`src/rtl/add_sequencer_pkg.sv`:
```
// Shared constants for the add sequencer: default operand width, synchronizer
// depth and the 2-bit FSM encoding that is also shown on the state LEDs.
package add_sequencer_pkg;

  localparam int unsigned ADD_WIDTH  = 3;
  localparam int unsigned SYNC_DEPTH = 2;

  typedef enum logic [1:0] {
    IDLE  = 2'b00,
    GOT_A = 2'b01,
    CALC  = 2'b10,
    SHOW  = 2'b11
  } seq_state_e;

endpackage

```
`src/rtl/btn_step_sync.sv`:
```
// Synchronizes the raw push-button and turns each press into a single-cycle
// registered step pulse, lagging the button edge by SYNC_STAGES+1 cycles.
module btn_step_sync #(
  parameter int unsigned SYNC_STAGES = 2
) (
  input  logic clk,
  input  logic rst_n,
  input  logic btn,
  output logic step
);

  logic [SYNC_STAGES-1:0] sync_q, sync_d;
  logic [SYNC_STAGES-1:0] fill_q, fill_d;
  logic                   prev_q, prev_d;
  logic                   arm_q, arm_d;
  logic                   step_q, step_d;
  logic                   btn_sync;

  assign btn_sync = sync_q[SYNC_STAGES-1];

  // NOTE: every variable written here gets a default first, so no latch is inferred.
  always_comb begin
    sync_d = (sync_q << 1) | SYNC_STAGES'(btn);
    fill_d = (fill_q << 1) | SYNC_STAGES'(1'b1);
    prev_d = btn_sync;
    // Arm only once a real, fully synchronized low has been seen after reset,
    // so a button held through reset release never produces a step.
    arm_d  = arm_q | (fill_q[SYNC_STAGES-1] & ~btn_sync);
    step_d = arm_q & btn_sync & ~prev_q;
  end

  // NOTE: sequential state uses non-blocking assignments only.
  always_ff @(posedge clk) begin
    if (!rst_n) begin
      sync_q <= '0;
      fill_q <= '0;
      prev_q <= 1'b0;
      arm_q  <= 1'b0;
      step_q <= 1'b0;
    end else begin
      sync_q <= sync_d;
      fill_q <= fill_d;
      prev_q <= prev_d;
      arm_q  <= arm_d;
      step_q <= step_d;
    end
  end

  assign step = step_q;

endmodule

```
`src/rtl/add_sequencer.sv`:
```
// Steps two switch operands into an external adder on button presses and
// captures the full sum (carry included) for display.
module add_sequencer
  import add_sequencer_pkg::*;
#(
  parameter int unsigned WIDTH       = ADD_WIDTH,
  parameter int unsigned SYNC_STAGES = SYNC_DEPTH
) (
  input  logic             clk,
  input  logic             rst_n,
  input  logic [WIDTH-1:0] data_in,
  input  logic             btn,
  input  logic             clr,
  output logic [WIDTH-1:0] op_a,
  output logic [WIDTH-1:0] op_b,
  input  logic [WIDTH-1:0] sum_s,
  input  logic             sum_cout,
  output logic [WIDTH:0]   result,
  output logic             result_valid,
  output logic             done,
  output logic [1:0]       state
);

  logic step;

  btn_step_sync #(
    .SYNC_STAGES(SYNC_STAGES)
  ) u_sync (
    .clk  (clk),
    .rst_n(rst_n),
    .btn  (btn),
    .step (step)
  );

  seq_state_e       state_q, state_d;
  logic [WIDTH-1:0] op_a_q, op_a_d;
  logic [WIDTH-1:0] op_b_q, op_b_d;
  logic [WIDTH:0]   result_q, result_d;
  logic             valid_q, valid_d;
  logic             done_q, done_d;

  always_ff @(posedge clk) begin
    if (!rst_n) state_q <= IDLE;
    else        state_q <= state_d;
  end

  always_comb begin
    state_d = state_q;
    if (clr) begin
      state_d = IDLE;
    end else begin
      case (state_q)
        IDLE:    if (step) state_d = GOT_A;
        GOT_A:   if (step) state_d = CALC;
        CALC:    state_d = SHOW;
        SHOW:    if (step) state_d = GOT_A;
        default: state_d = IDLE;
      endcase
    end
  end

  // Datapath next-state; a step arriving in CALC falls through untouched.
  always_comb begin
    op_a_d   = op_a_q;
    op_b_d   = op_b_q;
    result_d = result_q;
    done_d   = 1'b0;
    if (clr) begin
      op_a_d   = '0;
      op_b_d   = '0;
      result_d = '0;
    end else begin
      case (state_q)
        IDLE, SHOW: if (step) op_a_d = data_in;
        GOT_A:      if (step) op_b_d = data_in;
        CALC: begin
          result_d = {sum_cout, sum_s};
          done_d   = 1'b1;
        end
        default: ;
      endcase
    end
    valid_d = (state_d == SHOW);
  end

  always_ff @(posedge clk) begin
    if (!rst_n) begin
      op_a_q   <= '0;
      op_b_q   <= '0;
      result_q <= '0;
      valid_q  <= 1'b0;
      done_q   <= 1'b0;
    end else begin
      op_a_q   <= op_a_d;
      op_b_q   <= op_b_d;
      result_q <= result_d;
      valid_q  <= valid_d;
      done_q   <= done_d;
    end
  end

  assign op_a         = op_a_q;
  assign op_b         = op_b_q;
  assign result       = result_q;
  assign result_valid = valid_q;
  assign done         = done_q;
  assign state        = state_q;

endmodule

```
`config.mk`:
```
export PLATFORM = ihp-sg13g2
export DESIGN_NAME = add_sequencer
export DESIGN_NICKNAME = d
export VERILOG_FILES = /design/src/rtl/add_sequencer_pkg.sv /design/src/rtl/btn_step_sync.sv /design/src/rtl/add_sequencer.sv
export SDC_FILE = /design/constraint.sdc
export NUM_CORES = 1
export LEC_CHECK = 0
export ABC_CLOCK_PERIOD_IN_PS = 1100
export BUFFER_PORTS_ARGS = -buffer_cell sg13g2_buf_2
export CAP_MARGIN = 20
export CORE_AREA = 18 18 81 84
export DETAILED_ROUTE_END_ITERATION = 6
export DIE_AREA = 0 0 99 102
export HOLD_SLACK_MARGIN = 0.03
export PLACE_DENSITY = 0.61
export SYNTH_ARGS = -nofsm -noshare
export SYNTH_HDL_FRONTEND = slang
export SYNTH_SLANG_ARGS = --single-unit
```
`constraint.sdc`:
```
create_clock -name clk -period 1.1 [get_ports clk]
set_clock_uncertainty 0.1 [all_clocks]
set_input_delay 0.275 -clock clk [delete_from_list [all_inputs] [get_ports clk]]
set_output_delay 0.275 -clock clk [all_outputs]
set_load 0.01 [all_outputs]
```
==> metrics.md, run 1 <==
| Metric | Value |
|---|---|
| Vias in the first global route | 632 |
| Final period utilization | 89.9% |
| Hold_sp | rst_n |
| Share of layout cells above drive strength 1 | 23.6% |
| Tot GR Track Use | 3.80% |
| Hold Path Class | input port to flip-flop |
| Crit path setup slack, layout | 0.111 ns |
| Number of cell rows | 17 |
| Outcome | finished clean |
| Clock sink count | 21 |
| Clk slew on worst S/H paths | 0.06 ns |
| CP bufs+invs | 0 |
| Fin. Hold Viols | 0 |
| Ant. Diodes | 0 |
| Top delay family on crit path | simple AND/OR/NAND/NOR gates |
| Routed wl Metal4 | 2 um |
| Post-synthesis sequential area ratio | 67.9% |
| CP Data Required Time | 1.08 ns |
| Post-CTS Setup Repair Bufs | 0 |
| Worst Hold Endpoint | u_sync.fill_q[0] |
| Post-Route WL | 2.42 mm |
| Setup_tns | 0 ns |
| Deepest level of the CTS H-tree | 2 |
| Slowest cell on crit path | dfrbpq_1 |
| Synth Area per Inst | 20.8 sq um |
| Cells after Synth | 73 |
| Final setup fails | 0 |
| DRC Markers | 0 |
| WL Metal3 | 1.11 mm |
| Reg2reg setup slack | 0.11 ns |
| Die Width | 99 um |
| DPL Wire Length | 1.94 mm |
| RSZ-0062 raised after global routing | false |
| Crit path from | state[0] |
| Drt first pass iters | 2 |
| Global-route congestion overflow total | 0 |
| Placer Congestion | 0.490 |
| Critical path depth | 3 |
| Drt via density | 4.55 |
| Fillcell total | 242 |
| Worst-path cell chain | nand3b_1 -> mux2_1 -> and2_1 |
| CTS max path bufs | 2 |
| Max-fanout violation count | 0 |
| Reg2reg end | op_b[0] |
| Core area | 4010 sq um |
| Cts hold-fix bufs | 0 |
| Leakage | 135 nW |
| Final Max Slew Viols | 0 |
| Post_cts resized | 0 |
| Reg2Reg Launch Point | state[0] |
| DR iter-0 viols | 15 |
| Skew-Pair Late Insertion Delay | 0.20 ns |
| PwrDens | 683 nW/um^2 |
| R2R cell count | 3 |
| Initial core utilization | 37.8% |
| Hold depth | 1 |
| I/O pin count | 25 |
| Tapcells | 0 |
| Count of input and output buffers | 24 |
| Flops & latches, synth | 21 |
| Final ANT Viol Nets | 0 |
| Area Growth Syn to Fin | 29.0% |
| Peak Freq | 1010 MHz |
| Yosys Warn Count | 1 |
| Vias | 578 |
| First-pass GRT wire length | 3.94 mm |
| Max incr delay on CP | 0.27 ns |
| CTS Root Cell | buf_2 |
| Initial antenna violation count | 0 |
| MaxCap Viol Count | 0 |
| Slew HR | 91.4% |
| CP endpoint kind | flip-flop |
| Peak VDD IR | 0.00932 V |
| Post-route total power | 1.33 mW |
| Die height | 102 um |
| Mapped Area | 1520 sq um |
| WL/cell | 19.0 um |
| TritonCTS clock tree | done |
| Largest net degree at the start of global routing | 9 |
| Synth cell types | 16 |
| Crit path max fanout | 7 |
| Die area | 10,100 sq um |
| Metal2 wire length | 1.30 mm |
| Cts bufs inserted | 5 |
| Final Critical Period | 0.989 ns |
| Critical path data arrival time | 0.97 ns |
| Pre-CTS setup slack | 0.0961 ns |
| CP Class | flip-flop to flip-flop |
| Worst-Margin Slew | 0.217 ns |
| CP Launch Type | flip-flop |
| Fin nets | 137 |
| Min Hold Slack | 0.111 ns |
cells in the mapped netlist:
master    number  area share [%]
nor2b_2        1            0.84
a21oi_1        6             3.6
nand2_1       13             6.2
dfrbpq_1      21              68
nand4_1        3             2.2
inv_1          2            0.72
mux2_1         3             3.6
xor2_1         1            0.96
xnor2_1        1            0.96
nor2b_1        3             1.8
nand3b_1       1            0.84
tiehi          1            0.48
and2_1         9             5.4
o21ai_1        4             2.4
nand2b_1       2             1.2
nor2_1         2            0.96
area by class of cell:
cell class	instances	area, sq um	area share, %
Inverter	2	10.9	0.557
Clock inverter	3	16.3	0.836
Clock buffer	5	45.4	2.32
Timing Repair Buffer	26	232	11.9
Sequential cell	21	1030	52.6
Multi-Input combinational cell	49	468	24.0
Tie cell	21	152	7.80
registers in the layout (all words and copies together), names as in the netlist:
signal         cells
result             4
state              2
result_valid       1
u_sync.sync_q      2
u_sync.arm_q       1
u_sync.step        1
op_a               3
u_sync.fill_q      2
done               1
u_sync.prev_q      1
op_b               3
per-stage QoR:
stage / instances / utilization [%] / instance area, sq um
2_1_floorplan: 93 / - / 1660
3_3_place_gp: 119 / 47.2 / 1890
3_5_place_dp: 119 / 47.2 / 1890
4_1_cts: 127 / 48.7 / 1950
5_1_grt: 127 / 48.7 / 1950
6_report: 127 / 48.7 / 1950
layout by cell type, fill, tap and decap left out:
| master | Yosys | final |
|---|---|---|
| a21oi_1 | 6 | 6 |
| and2_1 | 9 | 9 |
| buf_1 | 0 | 2 |
| buf_2 | 0 | 29 |
| dfrbpq_1 | 21 | 21 |
| inv_1 | 2 | 5 |
| mux2_1 | 3 | 3 |
| nand2_1 | 13 | 13 |
| nand2b_1 | 2 | 2 |
| nand3b_1 | 1 | 1 |
| nand4_1 | 3 | 3 |
| nor2_1 | 2 | 2 |
| nor2b_1 | 3 | 3 |
| nor2b_2 | 1 | 1 |
| o21ai_1 | 4 | 4 |
| tiehi | 1 | 21 |
| xnor2_1 | 1 | 1 |
| xor2_1 | 1 | 1 |
worst max-delay path by stage:
stage | endpoint | slack, ns
finish | op_b[0] | 0.11
global route | op_b[1] | 0.03
CTS | op_b[1] | 0.10
detailed placement | op_b[2] | 0.1
global placement | op_b[0] | 0.12
floorplan | op_b[0] | 0.19
cell families (layout without fill, tap and decap cells):
group                     count (synthesis)  in the layout  share of synthesized area, %
AOI/OAI and AO/OA                        10             10                          5.99
muxes                                     3              3                          3.59
xor gates and xnor gates                  2              2                          1.92
DFF                                      21             21                          67.9
other                                     1             21                         0.479
and+or+nand+nor                          34             34                          19.4
buffers and inverters                     2             36                         0.719
routing by layer:
metal | up-vias | track usage (%) | share of wire [%]
Metal1 | 341 | - | -
Metal2 | 235 | 9.21 | 54
Metal3 | 2 | 6.24 | 46
Metal4 | 0 | 0 | 0.083
Metal5 | - | 0 | 0
worst register-to-register path, delay by kind of cell, from the launching register on:
family,cells,stage delay (ns)
flip-flops,1,0.27
multiplexers,1,0.19
AND/OR/NAND/NOR,2,0.32
report_power, final:
part | switching [mW] | internal [mW]
sequential | 0.00216 | 1.03
clock | 0.161 | 0.0989
combinational | 0.0217 | 0.0165
total | 0.185 | 1.15
Note: power is estimated with default switching activity, not from simulation.
==> run 2: changes to the inputs <==
Settings changed: CORE_AREA 18 18 81 84 to 17 17 80 83, DIE_AREA 0 0 99 102 to 0 0 97 100.
==> run 2 against run 1 <==
  * Worst setup slack improved by 0.00062 ns
  * Combinational power grew 4%
  * Register-to-register slack improved by 0.02 ns
  * Via count up 2.6%
  * Sequential power about the same
  * Largest cell class unchanged
==> metrics.md, run 2 (synthesis results as in run 1) <==
| Metric | Value |
|---|---|
| Outcome | finished clean |
| Area Growth Syn to Fin | 30.7% |
| Final period utilization | 89.9% (about the same) |
| Skew-Pair Late Insertion Delay | 0.19 ns (about the same) |
| Drt via density | 4.56 (+0.23%) |
| Post-Place Cells | 122 (+2.5%) |
| Largest net degree at the start of global routing | 9 (unchanged) |
| Die Width | 97 um (-2.0%) |
| CP Launch Type | flip-flop |
| Critical Path Most Common Cell | buf_2 |
| Core area | 3770 sq um (-5.9%) |
| Final Max Slew Viols | 0 (unchanged) |
| Crit path to | state[0] |
| Crit path from | state[0] |
| R2R cell count | 3 (unchanged) |
| Top delay family on crit path | flip-flops |
| DRC Markers | 0 (unchanged) |
| Clock sink count | 21 (unchanged) |
| First-pass GRT wire length | 4.00 mm (+1.5%) |
| Pre-CTS setup slack | 0.0667 ns (-0.0293 ns) |
| Initial antenna violation count | 0 (unchanged) |
| CP bufs+invs | 2 (+2) |
| PwrDens | 674 nW/um^2 (-1.3%) |
| Die height | 100 um (-2.0%) |
| Cts bufs inserted | 5 (unchanged) |
| CP Class | flip-flop to output pin |
| Count of input and output buffers | 24 (unchanged) |
| TritonCTS clock tree | done |
| Fin. Hold Viols | 0 (unchanged) |
| Worst-path cell chain | buf_2 -> buf_2 |
| Number of cell rows | 16 (-1) |
| RSZ-0062 raised after global routing | false |
| Die area | 9700 sq um (-3.9%) |
| Deepest level of the CTS H-tree | 2 (unchanged) |
| Final setup fails | 0 (unchanged) |
| Share of layout cells above drive strength 1 | 24.6% (+0.99 points) |
| Metal2 wire length | 1.49 mm (+14%) |
| Slew HR | 91.4% (about the same) |
| Ant. Diodes | 0 (unchanged) |
| Leakage | 117 nW (-13%) |
| Most common cell after layout, fill and taps aside | buf_2 |
| Tapcells | 0 (unchanged) |
| DR iter-0 viols | 34 (+19) |
| Critical path data arrival time | 0.61 ns (-0.36 ns) |
| Critical path depth | 2 (-1) |
| Reg2Reg Launch Point | state[1] |
| Clk slew on worst S/H paths | 0.06 ns (about the same) |
| Crit path max fanout | 5 (-2) |
| Fin nets | 140 (+2.2%) |
| I/O pin count | 25 (unchanged) |
| Worst-Margin Slew | 0.215 ns (-0.00133 ns) |
| Peak VDD IR | 0.00919 V (-1.5%) |
| CTS Root Cell | buf_2 |
| Peak Freq | 1010 MHz (about the same) |
| Crit path setup slack, layout | 0.112 ns (+0.000619 ns) |
| Post-Route WL | 2.45 mm (+1.3%) |
| WL/cell | 18.8 um (-1.1%) |
| Reg2reg setup slack | 0.13 ns (+0.02 ns) |
| Most frequent cells in the layout | buf_2, dfrbpq_1, tiehi |
| Initial core utilization | 40.1% (+2.4 points) |
| Max incr delay on CP | 0.21 ns (-0.06 ns) |
| Slowest cell on crit path | dfrbpq_1 |
| Reg2reg end | op_b[0] |
| Max-fanout violation count | 0 (unchanged) |
| Cts hold-fix bufs | 0 (unchanged) |
| DR top layer | Metal4 |
| Hold Path Class | input port to flip-flop |
| CP endpoint kind | output pin |
| WL Metal3 | 933 um (-16%) |
| MaxCap Viol Count | 0 (unchanged) |
| Final Critical Period | 0.988 ns (-0.000619 ns) |
| Final ANT Viol Nets | 0 (unchanged) |
| Setup_tns | 0 ns (unchanged) |
| Global-route congestion overflow total | 0 (unchanged) |
| CTS max path bufs | 2 (unchanged) |
| DPL Wire Length | 1.99 mm (+2.1%) |
| Non-Filler Instances | 130 (+2.4%) |
| Routed wl Metal4 | 21 um (+950%) |
| Placer Congestion | 0.470 (-4.0%) |
| Drt first pass iters | 3 (+1) |
| CP Data Required Time | 0.72 ns (-0.36 ns) |
| Tot GR Track Use | 4.09% (+0.29 points) |
| Vias | 593 (+2.6%) |
| Max reg flops | 4 (unchanged) |
| Vias in the first global route | 660 (+4.4%) |
-- run 2: stage by stage --
step                      util, %  total power [mW]  area [sq um]  hold WS (ns)
final                        52.5              1.33          1980         0.117
after detailed placement     50.8              1.09          1920         0.165
after floorplan                 -              1.07          1660         0.149
after CTS                    52.4              1.35          1980         0.103
after global routing         52.5              1.39          1980        0.0805
after global placement       50.8              1.09          1920         0.152
-- run 2: what timing repair did --
action / in CTS / in global routing
endpoints found under the setup margin: 0 / 1
setup buffers: 0 / 0
hold endpoints to repair: 0 / 0
gates resized for setup: 0 / 1
-- run 2: routing by layer --
layer   track usage (%)  vias to the layer above
Metal1                -                      347
Metal2             11.0                      240
Metal3             6.08                        6
Metal4                0                        0
Metal5                0                        -
-- run 2: worst reg2reg max path, stage delays in order (launching register included) --
cell and delay [ns]:
dfrbpq_1 0.24, nand3b_1 0.25, mux2_1 0.19, and2_1 0.09
-- run 2: worst min-delay path by stage --
stage / endpoint / start / cells after the start
CTS: u_sync.fill_q[0] / rst_n / 1
floorplan: u_sync.fill_q[1] / u_sync.fill_q[0] / 1
detailed placement: u_sync.sync_q[1] / u_sync.sync_q[0] / 1
global route: u_sync.fill_q[0] / rst_n / 1
global placement: u_sync.sync_q[1] / u_sync.sync_q[0] / 1
finish: u_sync.fill_q[0] / rst_n / 1
-- run 2: final cells by class --
cell class              count  area, sq um
multi-input cells          49          468
tie cells                  21          152
flip-flops and latches     21         1030
repair buffers             29          258
inverters                   2         10.9
fillers                   230         1790
clock inverters             3         16.3
clock buffers               5         45.4
-- run 2: report_power, final --
part | internal [mW] | switching [mW] | total [mW]
sequential | 1.03 | 0.00233 | 1.04
combinational | 0.0175 | 0.0222 | 0.0398
clock | 0.0989 | 0.159 | 0.258
==> run 3: changes to the inputs <==
Settings changed: RECOVER_POWER set to 100.
==> run 3 against run 2 <==
  * Combinational power shrank 1%
  * Hold slack gained 0.022 ns
  * Sequential share of layout area grew 0.72 points
  * Wire length shrank 0.12%
  * Sequential power is essentially flat
  * Clock power is essentially flat
  * Maximum frequency shrank 1.1%
  * Largest power group unchanged
  * First-iteration DRC count shrank 18%
  * Register-to-register slack is essentially flat
  * Worst setup slack lost 0.011 ns
  * Power grew 0.11%
  * Clock-buffer cell count is the same
==> metrics.md, run 3 (synthesis results as in run 1) <==
| Metric | Value |
|---|---|
| Drt via density | 4.69 (+2.9%) |
| Tapcells | 0 (unchanged) |
| Outcome | finished clean |
| TritonCTS clock tree | done |
| Fin nets | 140 (unchanged) |
| Final ANT Viol Nets | 0 (unchanged) |
| CP endpoint kind | output pin |
| Crit path from | state[0] |
| Final Critical Period | 0.999 ns (+0.0109 ns) |
| Vias | 610 (+2.9%) |
| Switching power share of the total | 13.9% (+0.15 points) |
| Slew HR | 91.2% (-0.21 points) |
| CP Class | flip-flop to output pin |
| I/O pin count | 25 (unchanged) |
| Footprint of the multi-input gates | 468 sq um (unchanged) |
| Deepest level of the CTS H-tree | 2 (unchanged) |
| WL/cell | 18.8 um (-0.12%) |
| Hold_sp | btn |
| Placer Congestion | 0.470 (unchanged) |
| Design area | 1950 sq um (-1.4%) |
| Slowest cell on crit path | dfrbpq_1 |
| CP bufs+invs | 2 (unchanged) |
| Setup_tns | 0 ns (unchanged) |
| Post-Route WL | 2.44 mm (-0.12%) |
| Comb power frac | 2.9% (about the same) |
| Crit path setup slack, layout | 0.101 ns (-0.0109 ns) |
| Initial core utilization | 40.1% (unchanged) |
| CP Launch Type | flip-flop |
| Cts bufs inserted | 5 (unchanged) |
| Peak Freq | 1000 MHz (-1.1%) |
| Count of input and output buffers | 24 (unchanged) |
| Ant. Diodes | 0 (unchanged) |
| Post_cts resized | 0 (unchanged) |
| Die height | 100 um (unchanged) |
| Int Pwr | 1.15 mW (about the same) |
| Switching pwr | 0.186 mW (+1.2%) |
| Final setup fails | 0 (unchanged) |
| Most frequent cells in the layout | dfrbpq_1, tiehi, buf_1 |
| CTS max path bufs | 2 (unchanged) |
| Post-CTS Setup Repair Bufs | 0 (unchanged) |
| Tot GR Track Use | 4.09% (unchanged) |
| First-pass GRT wire length | 4.00 mm (unchanged) |
| Cts hold-fix bufs | 0 (unchanged) |
| Clock power share | 19.5% (+0.2 points) |
| DRC Markers | 0 (unchanged) |
| Fillcell total | 238 (+3.5%) |
| Vias in the first global route | 660 (unchanged) |
| Share of layout cells above drive strength 1 | 13.1% (-12 points) |
| Worst-path cell chain | buf_2 -> buf_1 |
| Routed wl Metal4 | 27 um (+29%) |
| Metal2 wire length | 1.46 mm (-1.9%) |
| Max incr delay on CP | 0.22 ns (about the same) |
| Post-route total power | 1.34 mW (+0.11%) |
| Crit path max fanout | 5 (unchanged) |
| Fin. Hold Viols | 0 (unchanged) |
| Global-route congestion overflow total | 0 (unchanged) |
| Register area | 1030 sq um (unchanged) |
| PwrDens | 685 nW/um^2 (+1.5%) |
| Area Growth Syn to Fin | 28.9% |
| Final Max Slew Viols | 0 (unchanged) |
| Peak VDD IR | 0.00921 V (+0.21%) |
| Initial antenna violation count | 0 (unchanged) |
| Die Width | 97 um (unchanged) |
| Clock sink count | 21 (unchanged) |
| Largest net degree at the start of global routing | 9 (unchanged) |
| Number of cell rows | 16 (unchanged) |
| CP Data Required Time | 0.72 ns (about the same) |
| Skew-Pair Late Insertion Delay | 0.19 ns (about the same) |
| MaxCap Viol Count | 0 (unchanged) |
| Final period utilization | 90.8% (+0.99 points) |
| Top delay family on crit path | flip-flops |
| Placed Area | 1920 sq um (unchanged) |
| Critical path data arrival time | 0.62 ns (about the same) |
| DPL Wire Length | 1.99 mm (unchanged) |
| Worst-Margin Slew | 0.221 ns (+0.00538 ns) |
| Sequential power share | 77.6% (about the same) |
| Core area | 3770 sq um (unchanged) |
| WL Metal3 | 954 um (+2.3%) |
| Pre-CTS setup slack | 0.0667 ns (unchanged) |
| Max reg flops | 4 (unchanged) |
| Clk slew on worst S/H paths | 0.07 ns (about the same) |
| Reg2Reg Launch Point | state[1] |
| RSZ-0062 raised after global routing | false |
| Hold Path Class | input port to flip-flop |
| DR iter-0 viols | 28 (-18%) |
| Drt first pass iters | 4 (+1) |
| Leakage | 116 nW (-0.44%) |
| CTS Root Cell | buf_2 |
| Die area | 9700 sq um (unchanged) |
| Max-fanout violation count | 0 (unchanged) |
==> run 3: path summary, 6_finish.rpt <==
check                          end  slack [ns]  cells past startpoint
setup / recovery          state[0]        0.10                      2
setup reg to reg           op_b[0]        0.12                      3
hold / removal    u_sync.sync_q[0]        0.14                      2
hold reg to reg   u_sync.sync_q[1]        0.18                      1
==> run 3: through the flow <==
step	instances	util, %	hold slack [ns]
after floorplan	93	-	0.149
after global placement	122	50.8	0.152
after detailed placement	122	50.8	0.165
after CTS	130	52.4	0.103
after global routing	130	51.7	0.107
final	130	51.7	0.139
==> run 3: per-layer routing <==
layer | track usage [%] | vias up | part of all wire (%)
Metal1 | - | 347 | -
Metal2 | 11.0 | 251 | 60
Metal3 | 6.08 | 12 | 39
Metal4 | 0 | 0 | 1.1
Metal5 | 0 | - | 0
==> run 3: power by group through the flow <==
stage / logic, mW / clock network (mW) / registers (mW)
6_report: 0.0394 / 0.260 / 1.04
5_1_grt: 0.0456 / 0.313 / 1.03
4_1_cts: 0.0393 / 0.275 / 1.04
3_5_place_dp: 0.0392 / 0 / 1.06
3_3_place_gp: 0.0381 / 0 / 1.06
2_1_floorplan: 0.0188 / 0 / 1.06
==> run 3: cell type report <==
| class | instances | share of cell area [%] |
|---|---|---|
| sequential | 21 | 52.7 |
| clock inverter | 3 | 0.836 |
| clock buffer | 5 | 2.32 |
| multi-input combinational | 49 | 24.0 |
| timing repair buffer | 29 | 11.8 |
| inverter | 2 | 0.558 |
| tie | 21 | 7.81 |
